File: src/rtl/mul_div_unit_if.sv
// rtl/mul_div_unit_if.sv - request/result signal bundle for the iterative multiply/divide unit
//
// Purpose: groups the launch, abort, MTHI/MTLO and result signals of mul_div_unit.
// Ports (signals):
//   start_i, op_i, a_i, b_i   launch an operation (op: 00 MULT, 01 MULTU, 10 DIV, 11 DIVU)
//   abort_i                   cancel in-flight work
//   mthi_i, mtlo_i, mt_data_i direct HI/LO writes
//   busy_o, done_o            status; done_o is a one-cycle pulse with valid hi_o/lo_o
//   hi_o, lo_o                HI/LO result registers
// Modports: master drives requests (pipeline side), slave is the unit itself.
interface mul_div_unit_if #(
  parameter int WIDTH = 32
);
  logic             start_i;
  logic [1:0]       op_i;
  logic [WIDTH-1:0] a_i;
  logic [WIDTH-1:0] b_i;
  logic             abort_i;
  logic             mthi_i;
  logic             mtlo_i;
  logic [WIDTH-1:0] mt_data_i;
  logic             busy_o;
  logic             done_o;
  logic [WIDTH-1:0] hi_o;
  logic [WIDTH-1:0] lo_o;

  modport master (
    output start_i, op_i, a_i, b_i, abort_i, mthi_i, mtlo_i, mt_data_i,
    input  busy_o, done_o, hi_o, lo_o
  );

  modport slave (
    input  start_i, op_i, a_i, b_i, abort_i, mthi_i, mtlo_i, mt_data_i,
    output busy_o, done_o, hi_o, lo_o
  );
endinterface

File: src/rtl/mul_div_unit.sv
// rtl/mul_div_unit.sv - iterative MULT/MULTU/DIV/DIVU unit with HI/LO registers
//
// Purpose: one result bit per cycle. Signed operations work on magnitudes and fix the
// result signs in a final FIX cycle. HI/LO are written on the FIX->DONE edge, on a
// divide-by-zero accept, or by MTHI/MTLO while the unit is not busy.
// Ports:
//   clk_i   clock, all state on the rising edge
//   rst_i   synchronous active-high reset
//   bus     mul_div_unit_if.slave: start_i/op_i/a_i/b_i, abort_i, mthi_i/mtlo_i/mt_data_i,
//           busy_o, done_o, hi_o, lo_o
module mul_div_unit #(
  parameter int WIDTH = 32
) (
  input  logic           clk_i,
  input  logic           rst_i,
  mul_div_unit_if.slave  bus
);

  localparam int CW = $clog2(WIDTH);
  localparam logic [CW-1:0] LAST = CW'(WIDTH - 1);

  typedef enum logic [1:0] {IDLE, CALC, FIX, DONE} state_t;

  state_t             state, state_nxt;
  logic [CW-1:0]      cnt;
  logic               is_div;
  logic               neg_q;   // product sign (multiply) or quotient sign (divide)
  logic               neg_r;   // remainder sign, follows the dividend
  logic [WIDTH-1:0]   opb;     // multiplicand magnitude, or divisor magnitude
  logic [2*WIDTH-1:0] acc;     // multiply: {partial product, remaining multiplier bits}
  logic [WIDTH-1:0]   rem;     // divide: partial remainder
  logic [WIDTH-1:0]   dq;      // divide: dividend bits shifting out, quotient bits shifting in
  logic [WIDTH-1:0]   hi_q, lo_q;

  logic               busy, can_start, accept, div_zero, result_wr;
  logic               a_neg, b_neg;
  logic [WIDTH-1:0]   a_mag, b_mag;
  logic [WIDTH:0]     mul_sum;
  logic [WIDTH:0]     div_shift;
  logic               div_ge;
  logic [WIDTH-1:0]   div_diff;
  logic [2*WIDTH-1:0] prod;
  logic [WIDTH-1:0]   quot, remd, res_hi, res_lo;

  assign busy      = (state == CALC) || (state == FIX);
  assign can_start = (state == IDLE) || (state == DONE);
  assign accept    = can_start && bus.start_i && !bus.abort_i;
  assign div_zero  = bus.op_i[1] && (bus.b_i == '0);
  assign result_wr = (state == FIX) && !bus.abort_i;

  // op_i[0] set means unsigned, so sign bits only count for MULT/DIV.
  assign a_neg = !bus.op_i[0] && bus.a_i[WIDTH-1];
  assign b_neg = !bus.op_i[0] && bus.b_i[WIDTH-1];
  assign a_mag = a_neg ? -bus.a_i : bus.a_i;
  assign b_mag = b_neg ? -bus.b_i : bus.b_i;

  // Shift-add step: add the multiplicand when the current multiplier bit is set.
  assign mul_sum = {1'b0, acc[2*WIDTH-1:WIDTH]} + (acc[0] ? {1'b0, opb} : '0);

  // Restoring step: the shifted remainder needs WIDTH+1 bits; once the divisor has been
  // subtracted the result is below the divisor again and fits WIDTH bits.
  assign div_shift = {rem, dq[WIDTH-1]};
  assign div_ge    = div_shift >= {1'b0, opb};
  assign div_diff  = div_shift[WIDTH-1:0] - opb;

  assign prod   = neg_q ? -acc : acc;
  assign quot   = neg_q ? -dq : dq;
  assign remd   = neg_r ? -rem : rem;
  assign res_hi = is_div ? remd : prod[2*WIDTH-1:WIDTH];
  assign res_lo = is_div ? quot : prod[WIDTH-1:0];

  always_comb begin
    state_nxt = state;
    case (state)
      IDLE, DONE: begin
        if (accept) state_nxt = div_zero ? DONE : CALC;
        else        state_nxt = IDLE;
      end
      CALC: begin
        if (bus.abort_i)      state_nxt = IDLE;
        else if (cnt == LAST) state_nxt = FIX;
      end
      FIX:     state_nxt = bus.abort_i ? IDLE : DONE;
      default: state_nxt = IDLE;
    endcase
  end

  always_ff @(posedge clk_i) begin
    if (rst_i) begin
      state  <= IDLE;
      cnt    <= '0;
      is_div <= 1'b0;
      neg_q  <= 1'b0;
      neg_r  <= 1'b0;
      opb    <= '0;
      acc    <= '0;
      rem    <= '0;
      dq     <= '0;
    end else begin
      state <= state_nxt;
      if (accept) begin
        cnt    <= '0;
        is_div <= bus.op_i[1];
        neg_q  <= a_neg ^ b_neg;
        neg_r  <= a_neg;
        opb    <= bus.op_i[1] ? b_mag : a_mag;
        acc    <= {{WIDTH{1'b0}}, b_mag};
        rem    <= '0;
        dq     <= a_mag;
      end else if (state == CALC) begin
        cnt <= cnt + CW'(1);
        if (is_div) begin
          rem <= div_ge ? div_diff : div_shift[WIDTH-1:0];
          dq  <= {dq[WIDTH-2:0], div_ge};
        end else begin
          acc <= {mul_sum, acc[WIDTH-1:1]};
        end
      end
    end
  end

  // Result writes take priority over MTHI/MTLO in the same cycle.
  always_ff @(posedge clk_i) begin
    if (rst_i) begin
      hi_q <= '0;
      lo_q <= '0;
    end else if (result_wr) begin
      hi_q <= res_hi;
      lo_q <= res_lo;
    end else if (accept && div_zero) begin
      hi_q <= bus.a_i;
      lo_q <= '1;
    end else if (!busy) begin
      if (bus.mthi_i) hi_q <= bus.mt_data_i;
      if (bus.mtlo_i) lo_q <= bus.mt_data_i;
    end
  end

  assign bus.busy_o = busy;
  assign bus.done_o = (state == DONE);
  assign bus.hi_o   = hi_q;
  assign bus.lo_o   = lo_q;

endmodule

File: src/flat_wrapper.sv
// flat-port wrapper written by rule: the top's interface ports become plain ports
module mul_div_unit_flat 
#(
  parameter int WIDTH = 32
)
  (clk_i, rst_i, bus_start_i, bus_op_i, bus_a_i, bus_b_i, bus_abort_i, bus_mthi_i, bus_mtlo_i, bus_mt_data_i, bus_busy_o, bus_done_o, bus_hi_o, bus_lo_o);
  mul_div_unit_if #(.WIDTH(WIDTH)) bus_i ();
  input  logic clk_i;
  input  logic rst_i;
  input wire logic [$bits(bus_i.start_i)-1:0] bus_start_i;
  input wire logic [$bits(bus_i.op_i)-1:0] bus_op_i;
  input wire logic [$bits(bus_i.a_i)-1:0] bus_a_i;
  input wire logic [$bits(bus_i.b_i)-1:0] bus_b_i;
  input wire logic [$bits(bus_i.abort_i)-1:0] bus_abort_i;
  input wire logic [$bits(bus_i.mthi_i)-1:0] bus_mthi_i;
  input wire logic [$bits(bus_i.mtlo_i)-1:0] bus_mtlo_i;
  input wire logic [$bits(bus_i.mt_data_i)-1:0] bus_mt_data_i;
  output wire logic [$bits(bus_i.busy_o)-1:0] bus_busy_o;
  output wire logic [$bits(bus_i.done_o)-1:0] bus_done_o;
  output wire logic [$bits(bus_i.hi_o)-1:0] bus_hi_o;
  output wire logic [$bits(bus_i.lo_o)-1:0] bus_lo_o;
  assign bus_i.start_i = bus_start_i;
  assign bus_i.op_i = bus_op_i;
  assign bus_i.a_i = bus_a_i;
  assign bus_i.b_i = bus_b_i;
  assign bus_i.abort_i = bus_abort_i;
  assign bus_i.mthi_i = bus_mthi_i;
  assign bus_i.mtlo_i = bus_mtlo_i;
  assign bus_i.mt_data_i = bus_mt_data_i;
  assign bus_busy_o = bus_i.busy_o;
  assign bus_done_o = bus_i.done_o;
  assign bus_hi_o = bus_i.hi_o;
  assign bus_lo_o = bus_i.lo_o;
  mul_div_unit #(.WIDTH(WIDTH)) u_core (.clk_i(clk_i), .rst_i(rst_i), .bus(bus_i));
endmodule
File: config.mk
export PLATFORM = asap7
export DESIGN_NAME = mul_div_unit_flat
export DESIGN_NICKNAME = d
export VERILOG_FILES = /design/src/rtl/mul_div_unit_if.sv /design/src/rtl/mul_div_unit.sv /design/src/flat_wrapper.sv
export SDC_FILE = /design/constraint.sdc
export NUM_CORES = 1
export LEC_CHECK = 0
export ABC_AREA = 1
export BUFFER_PORTS_ARGS = -buffer_cell BUFx2_ASAP7_75t_R
export CORE_ASPECT_RATIO = 1.75
export CORE_MARGIN = 1
export CORE_UTILIZATION = 50
export CORNER = BC
export CTS_BUF_LIST = BUFx8_ASAP7_75t_R
export DETAILED_ROUTE_END_ITERATION = 8
export PLACE_DENSITY = 0.7
export SLEW_MARGIN = 20
export SYNTH_ARGS = -nofsm -noshare
export SYNTH_HDL_FRONTEND = slang
export SYNTH_SLANG_ARGS = --single-unit
File: constraint.sdc
# times in ps, capacitances in fF
create_clock -name clk_i -period 565 [get_ports clk_i]
set_input_delay 28.25 -clock clk_i [delete_from_list [all_inputs] [get_ports clk_i]]
set_output_delay 28.25 -clock clk_i [all_outputs]
set_load 10 [all_outputs]
Yosys cells after proc, flatten, opt, wreduce, memory -nomap -nowiden
Index checks and enable logic that the tools add are counted.

word-level totals
  register bits = 234
  input port bits = 104
  output and inout port bits = 66
  logic and storage cells = 85

operators by class
  add/sub/neg operators = 8
  $lt $le $gt $ge = 1
  eq/ne operators = 7
  multiplexer cells = 30
  bitwise gates (word level) = 2
  reductions and logical operators = 25

operators by type and width
  operator                                                               count
  32-bit two-way mux                                                     23
  32-bit negation                                                        4
  64-bit two-way mux                                                     1
  64-bit negation                                                        1
  32-bit by 32-bit adder with 33-bit output                              1
  33-bit by 32-bit greater-or-equal comparator with 1-bit output         1
  32-bit zero test                                                       1
  32-bit subtractor                                                      1
  2-bit AND reduction                                                    6
  2-bit two-way mux                                                      5
  1-bit logical AND                                                      7
  3-bit != test, second input constant                                   2
  2-bit case mux with 3 select lines                                     1
  3-bit nonzero test                                                     2
  5-bit by 1-bit adder with 5-bit output, second input constant          1
  5-bit equality test, second input constant                             1
  2-bit equality test, second input constant                             2
  2-bit nonzero test                                                     2
  2-bit OR reduction                                                     2
  2-bit by 1-bit equality test with 1-bit output, second input constant  1
  1-bit zero test                                                        2
  2-bit zero test                                                        1
  1-bit logical OR                                                       2
  2-bit != test, second input constant                                   1
  2 further kinds                                                        2

Logic depth before layout (Yosys ltp)
Gate-level depths: netlist (run 1).

  depth after elaboration = 7
  depth in mapped cells = 16
  depth with buffers taken out = 14

Least setup slack after synthesis (run 1)
No wires, ideal clock.

  path type = register to register
  start = register u_core.acc[0]
  end = register u_core.acc[49]
  library setup time = 14.7 ps
  arrival = 281.5 ps
  required time = 550.3 ps
  slack = 268.8 ps
  cell stages (with the launch flop) = 15
  buffers on the path = 1
  clock period less this slack = 296.2 ps
  cells stage by stage = DFFHQNx1 INVx1 BUFx2 AND3x1 INVx1 FAx1 AOI211x1 NOR2x1 AOI21x1 NOR2x1 NOR2x1 NOR2x1 NOR2x1 XOR2x2 AOI21x1

between the ends
  longest elaborated chain between the ends = 2

RTL lines
  element                                    RTL line             RTL
  start: declaration                         mul_div_unit.sv:30   logic [2*WIDTH-1:0] acc;
  start signal: assignment                   mul_div_unit.sv:107  acc <= {{WIDTH{1'b0}}, b_mag};
  start signal: assignment                   mul_div_unit.sv:116  acc <= {mul_sum, acc[WIDTH-1:1]};
  32-bit two-way mux                         mul_div_unit.sv:58   assign mul_sum = {1'b0, acc[2*WIDTH-1:WIDTH]} + (acc[0] ? {1'b0, opb} : '0);
  32-bit by 32-bit adder with 33-bit output  mul_div_unit.sv:58

Every way passes these cells.
A chain may end at the register's enable or synchronous reset.

Worst setup path in the final report (run 1)
  start = register u_core.state[1]
  end = register u_core.hi_q[6] (netlist: u_core.bus.hi_o[6])

between the ends
  longest elaborated chain between the ends = 7
  elaborated cells on any way between the ends = 15
  those cells by class = eq/ne: 4; mux: 2; reduce/logical: 9

RTL lines
  element                                                                     RTL line             RTL
  start: declaration                                                          mul_div_unit.sv:24   state_t state, state_nxt;
  start signal: assignment                                                    mul_div_unit.sv:100  state <= state_nxt;
  2-bit equality test or 2-bit zero test (tied branches)                      mul_div_unit.sv:46   assign can_start = (state == IDLE) || (state == DONE);
  1-bit logical OR                                                            mul_div_unit.sv:46
  1-bit logical AND (2 in a row)                                              mul_div_unit.sv:47   assign accept = can_start && bus.start_i && !bus.abort_i;
  1-bit logical AND                                                           mul_div_unit.sv:130  end else if (accept && div_zero) begin
  3-bit != test (no source line) (tied with other cells)                      -
  2-bit AND reduction (no source line) or 32-bit two-way mux (tied branches)  -
  end signal: assignment                                                      mul_div_unit.sv:128  hi_q <= res_hi;
  end signal: assignment                                                      mul_div_unit.sv:131  hi_q <= bus.a_i;
  end signal: assignment                                                      mul_div_unit.sv:134  if (bus.mthi_i) hi_q <= bus.mt_data_i;
  end: declaration                                                            mul_div_unit.sv:33   logic [WIDTH-1:0] hi_q, lo_q;

Parallel ways exist; a longest one is shown, timed or not.

==> key figures, run 1 <==
Detailed routing
  – Via/cell ratio: just over 8
  – Drt total wl: 12400 microns
  – Vias: 30400
  – Routed Antenna Nets: 0
  – TritonRoute pass-1 iters: 4
  – Iteration-0 DRC Markers: roughly 500
  – Wire per inst: ~3.3 microns
  – DRC viols: 0

GRT
  – Largest net degree at the start of global routing: 71
  – Vias in the first global route: around 27000
  – Remaining global-route overflow: 0
  – GR Util All Layers: 0.171
  – First-pass GRT wire length: ~17000 microns

STA
  – Max Clock Freq: roughly 2300 MHz
  – Final setup viols: 0
  – Worst-Margin Slew: 267 ps
  – RSZ-0062 raised after global routing: no
  – Min Hold Slack: about 4.4 ps
  – Pins Over Slew Limit: 0
  – Setup TNS: 0 ps
  – Period utilization: 0.786
  – Final Critical Period: 444 ps
  – Relative slew slack: 0.165
  – Setup Skew: roughly 5.4 ps
  – Endpoints failing hold: 0

Power and ir drop
  – Sw Pwr: around 1.1 mW
  – Cell internal pwr: roughly 1.5 mW
  – Reg power frac: 0.297
  – Gate power share: 0.501
  – P per Cell Area: between 6000 and 7000 nW/um^2
  – Sw Ratio: 0.431
  – Clock Power Share: 0.202
  – Pwr Total: ~2.6 mW
  – Leakage: 258 nW
  – Max IR drop VDD: about 2.8 mV

Die
  – Die X: 22.4 microns
  – Initial Utilization: 0.506
  – Die ar.: around 840 sq um
  – Core area: just over 700 sq um
  – I/O pin count: 170
  – Die Ht: around 38 microns
  – Row count: ~130

Placement
  – Placed Area: ~370 sq um
  – Routability cong.: slightly below 0.7
  – Number of port buffers: 169
  – Post-Place Cells: roughly 3600
  – DP Wirelength: 10200 microns

CTS
  – Setup bufs post-CTS: 0
  – Clk sink count: approximately 230
  – Clock Latency Late Sink: 68 ps
  – CTS tree: done
  – TritonCTS Buffers: 27
  – Bufs on Longest Clock Path: 3
  – Maximum level of the CTS H-tree: 1
  – Root Buffer: BUFx8
  – Clk slew on worst S/H paths: 14 ps

Run
  – Max-cap violations: 0

Status
  – Status: finished, final reports clean

Synth
  – Synth Net Count: approximately 3500
  – Synthesized cell area: about 360 sq um
  – Ys async rst share: 0
  – Mean Syn Cell Area: roughly 0.11 sq um
  – Cell variety after synth: 39
  – Post-synthesis register bit count: ~230
  – Number of synthesis warnings: 1
  – Register area share after synthesis: 0.188
  – Synth Flop Type: DFFHQNx1
  – Synth Instances: 3367

Layout
  – Area grow syn2layout: 5.79%
  – Register Area: ~70 sq um
  – Leading cell type in the layout, fill and taps excluded: NAND2x1
  – Share of cells above drive strength 1: 0.264
  – ANT cells: 0
  – Design Area, Final: just under 400 sq um
  – Footprint of the multi-input gates: about 260 sq um
  – Non-filler cells, final: about 3800
  – Filler Cell Count: 4140
  – Nets: between 3000 and 4000
  – Most frequent cells in the layout: NAND2x1, INVx1, AOI21x1, NOR2x1, AO21x1

Critical path
  – Worst Path Max Fanout: 39
  – Worst Setup Path Type: flop to flop
  – Critical Path AT: about 500 ps
  – Critical path launch point type: flop
  – Crit end category: flop
  – Critical Path RT: 618 ps

Min path
  – Hold Path Class: primary input to flop
## critical path, stage by stage, from the launching register on
cell	delay, ps
DFFHQNx1	55
INVx2	17
NOR2x2	40
NOR2x2	31
NAND2x2	36
OR5x1	49
OAI21x1	25
NOR2x2	30
BUFx3	47
NOR2x1	22
OAI21x1	12
AOI21x1	12
## power groups by stage
stage | Combinational (mW) | Clock (mW) | Sequential, mW
after floorplan | 1.09 | 0 | 0.764
after global placement | 1.26 | 0 | 0.791
after detailed placement | 1.27 | 0 | 0.791
after CTS | 1.28 | 0.522 | 0.772
after global routing | 1.33 | 0.542 | 0.775
final | 1.30 | 0.526 | 0.773
## layer usage
| metal | routed length, microns | up-vias | track usage |
|---|---|---|---|
| M2 | 3350 | 16700 | 0.290 |
| M3 | 6680 | 2053 | 0.395 |
| M4 | 943 | 411 | 0.0195 |
| M5 | 1400 | 5 | 0.121 |
| M1 | - | 11300 | - |
| M6 | 7 | 2 | 0.000296 |
| M7 | 9 | - | 0.00111 |
## logic make-up (layout without fill, tap and decap cells)
family	after synthesis	in the layout	synth area share
compound gates	1138	1138	0.338
xor+xnor	183	183	0.0808
fa+ha+maj	3	3	0.00148
buf+inv	620	755	0.0912
flops	234	234	0.188
simple gates	1189	1189	0.301
## metrics by stage
| stage | setup slack (ps) | util |
|---|---|---|
| finish | 121 | 0.535 |
| global route | 116 | 0.535 |
| CTS | 139 | 0.535 |
| detailed placement | 141 | 0.518 |
| global placement | 143 | 0.518 |
| floorplan | 269 | - |
## cell usage after synthesis, types with 2 or more instances
library cell | n | area share
FAx1 | 2 | 0.0011
OA21x2 | 191 | 0.054
AND3x1 | 99 | 0.024
NAND2x2 | 5 | 0.0020
OR2x2 | 32 | 0.0077
AO32x1 | 29 | 0.0093
XOR2x2 | 121 | 0.053
OA211x2 | 3 | 0.00096
NOR3x1 | 13 | 0.0057
OR4x1 | 13 | 0.0037
INVx2 | 4 | 0.00064
NOR2x2 | 3 | 0.0012
AND4x1 | 33 | 0.0093
NAND3x1 | 42 | 0.019
BUFx6f | 4 | 0.0016
BUFx3 | 17 | 0.0041
AOI21x1 | 353 | 0.11
AO221x1 | 13 | 0.0052
NOR2x1 | 323 | 0.078
DFFHQNx1 | 234 | 0.19
OAI22x1 | 10 | 0.0040
BUFx2 | 165 | 0.033
AOI221x1 | 7 | 0.0039
AOI22x1 | 14 | 0.0056
AO22x1 | 8 | 0.0029
OR3x1 | 7 | 0.0017
AO21x1 | 316 | 0.076
AND5x1 | 3 | 0.00096
XNOR2x2 | 61 | 0.027
AND2x2 | 176 | 0.042
NAND2x1 | 439 | 0.11
OAI21x1 | 189 | 0.061
AOI211x1 | 3 | 0.0014
INVx1 | 430 | 0.052
## final timing paths
check,from,end,slack [ps],cells past startpoint
hold reg to reg,u_core.acc[63],u_core.acc[63],46,2
setup reg to reg,u_core.state[1],u_core.bus.hi_o[6],121,11
hold / removal,bus_b_i[27],u_core.opb[27],4,4
setup / recovery,u_core.state[1],u_core.bus.hi_o[6],121,11
## what timing repair did
| action | in CTS | in global routing |
|---|---|---|
| hold buffers | 76 | 0 |
| hold endpoints to repair | 82 | 0 |
| resized for setup | 0 | 0 |
| endpoints found under the setup margin | 0 | 0 |
## flip-flops by register name (all words and copies together), names as in the netlist
| register | cells |
|---|---|
| u_core.neg_q | 1 |
| u_core.cnt | 5 |
| u_core.state | 2 |
| u_core.is_div | 1 |
| u_core.bus.lo_o | 32 |
| u_core.acc | 64 |
| u_core.dq | 32 |
| u_core.neg_r | 1 |
| u_core.opb | 32 |
| u_core.bus.hi_o | 32 |
| u_core.rem | 32 |
## cell type report
cell class / count / share of cell area
Clock inverter: 13 / 0.00216
Sequential cell: 234 / 0.178
Tap cell: 262 / 0.0199
Multi-Input combinational cell: 2513 / 0.682
Clock buffer: 33 / 0.0150
Inverter: 434 / 0.0497
Timing Repair Buffer: 275 / 0.0541
(Power assumes the default switching activity.)
==> run 2, diff against run 1 <==
- clock period: 565 -> 450 ps (I/O delays scaled with it)
==> run 2 against run 1 <==
  * Non-clock buffer count grew 67
  * Clock skew increased by 0.76 ps
  * Hold slack worse by 1.4 ps
  * Combinational power increased by 28%
  * Utilization increased by 0.77 points
  * Final cell count increased by 1.8%
  * Critical endpoint is now u_core.bus.hi_o[13]
  * Largest cell class unchanged
==> key figures, run 2 (same netlist as run 1, synthesis figures left out) <==
CTS
  – Clk slew on worst S/H paths: approximately 13 ps
  – Root Buffer: BUFx8
  – Clock Latency Late Sink: roughly 70 ps
  – Bufs on Longest Clock Path: 3
  – Clk sink count: between 200 and 250
  – TritonCTS Buffers: 27
  – Setup bufs post-CTS: 0
  – Post-CTS resize count: 0
  – CTS tree: done
  – Maximum level of the CTS H-tree: 1

Critical path
  – Reg2reg end: u_core.bus.hi_o[13]
  – Slowest-stage cell, CP: DFFHQNx1
  – Critical path, cell by cell: INVx1 > NOR2x1 > NOR2x2 > NAND2x2 > OR5x1 > NOR2x1 > BUFx3 > NAND2x1 > NAND3x1 > BUFx2 > NAND2x1 > AOI21x1
  – R2R depth: 12
  – Crit end category: flop
  – R2R Setup Slk: between 80 and 90 ps
  – Worst Path Max Fanout: 30
  – Worst Setup Path Type: flop to flop
  – Critical path launch point type: flop
  – R2R Path Start: u_core.state[0]
  – Critical Path AT: around 420 ps
  – CP max stage delay: about 52 ps
  – Critical Path RT: just over 500 ps

STA
  – Worst-Margin Slew: around 250 ps
  – Final Critical Period: ~360 ps
  – Max Clock Freq: approximately 2700 MHz
  – Setup ws final: between 80 and 90 ps
  – Pins Over Slew Limit: 0
  – Setup TNS: 0 ps
  – Period utilization: 0.808
  – Relative slew slack: 0.215
  – Setup Skew: between 6 and 7 ps
  – RSZ-0062 raised after global routing: no
  – Endpoints failing hold: 0
  – Final setup viols: 0

Run
  – Max-cap violations: 0

Power and ir drop
  – Cell internal pwr: about 1.9 mW
  – P per Cell Area: about 8500 nW/um^2
  – Reg power frac: 0.294
  – Gate power share: 0.503
  – Leakage: 262 nW
  – Sw Pwr: roughly 1.4 mW
  – Pwr Total: around 3.3 mW
  – Max IR drop VDD: ~3.2 mV
  – Sw Ratio: 0.433
  – Clock Power Share: 0.204

Die
  – Die X: between 20 and 25 microns
  – Initial Utilization: 0.506
  – Die ar.: 843 sq um
  – Core area: ~720 sq um
  – Die Ht: 37.7 microns
  – I/O pin count: 170
  – Row count: 131

GRT
  – Largest net degree at the start of global routing: 91
  – Vias in the first global route: 28000
  – Remaining global-route overflow: 0
  – First-pass GRT wire length: 17800 microns
  – GR Util All Layers: 0.177

Layout
  – Filler Cell Count: slightly above 4000
  – Most frequent cells in the layout: NAND2x1, INVx1, AOI21x1, NOR2x1, AO21x1
  – Nets: 3658
  – Non-filler cells, final: about 3800
  – Share of cells above drive strength 1: 0.277
  – Design Area, Final: 390 sq um
  – ANT cells: 0
  – Number of flip-flops in the largest register: 64
  – Area grow syn2layout: 7.31%
  – Leading cell type in the layout, fill and taps excluded: NAND2x1
  – Largest Register: u_core.acc

Detailed routing
  – Routed length on M3: about 7200 microns
  – Vias: approximately 31000
  – TritonRoute pass-1 iters: 4
  – Routed Antenna Nets: 0
  – Drt total wl: around 13000 microns
  – Wire length on M2: around 3300 microns
  – Wire per inst: between 3 and 4 microns
  – Via/cell ratio: around 8.1
  – Iteration-0 DRC Markers: just under 500
  – DRC viols: 0
  – M4 routed WL: 1080 microns

Min path
  – Min-delay src: bus_mt_data_i[6]
  – Hold Path Class: primary input to flop
  – WHS Endpoint: u_core.bus.lo_o[6]
  – Worst Hold Path Cells: 5

Status
  – Status: finished, final reports clean

Placement
  – Placed Area: between 300 and 400 sq um
  – Routability cong.: 0.668
  – Post-Place Cells: 3653
  – Place WS: roughly 100 ps
  – Number of port buffers: roughly 170
  – DP Wirelength: ~10000 microns
[run 2: cell count changes in the layout (fill, tap and decap cells not counted), sizes merged]
cell / change
BUF: +68
INV: -2
[run 2: stage by stage]
step	hold slack [ps]	util
2_1_floorplan	28.4	-
3_3_place_gp	45.0	0.520
3_5_place_dp	45.0	0.520
4_1_cts	0.0253	0.543
5_1_grt	0.114	0.543
6_report	3.03	0.543
[run 2: what timing repair did]
item,in CTS,in global routing
endpoints found under the hold margin,120,0
endpoints found under the setup margin,0,0
hold buffers,131,0
[run 2: critical path: cells and delay by family, from the launching register on]
| kind | cells | cell delay, ps |
|---|---|---|
| AND/OR/NAND/NOR | 8 | 167 |
| buffers and inverters | 3 | 81 |
| flip-flops | 1 | 52 |
| AO/OA/AOI/OAI | 1 | 11 |
[run 2: cell type report]
| type | instances | area [sq um] | share of cell area |
|---|---|---|---|
| clock buffers | 34 | 5.95 | 0.0153 |
| clock inverters | 11 | 0.685 | 0.00176 |
| inverters | 434 | 19.1 | 0.0490 |
| multi-input cells | 2513 | 262 | 0.672 |
| flip-flops and latches | 234 | 68.2 | 0.175 |
| well taps | 262 | 7.64 | 0.0196 |
| repair buffers | 342 | 26.3 | 0.0675 |
[run 2: power by group through the flow]
stage	clock network [mW]	registers [mW]	logic (mW)
floorplan	0	0.959	1.37
global placement	0	0.993	1.60
detailed placement	0	0.992	1.60
CTS	0.667	0.969	1.63
global route	0.693	0.972	1.70
finish	0.674	0.970	1.66
[run 2: per-layer routing]
layer  GRT usage  vias to the layer above  part of all wire
M7       0.00482                        -            0.0034
M5         0.104                       12             0.093
M1             -                    11400                 -
M3         0.427                     2172              0.56
M6       0.00170                       10            0.0010
M4        0.0291                      392             0.085
M2         0.286                    17000              0.26
[run 2: worst max path at each step]
stage / start / end / cells after the start
detailed placement: u_core.state[0] / u_core.bus.lo_o[1] / 10
floorplan: u_core.acc[0] / u_core.acc[49] / 14
global route: u_core.state[0] / u_core.bus.hi_o[13] / 12
finish: u_core.state[0] / u_core.bus.hi_o[13] / 12
CTS: u_core.state[0] / u_core.bus.lo_o[8] / 11
global placement: u_core.rem[19] / u_core.rem[1] / 12
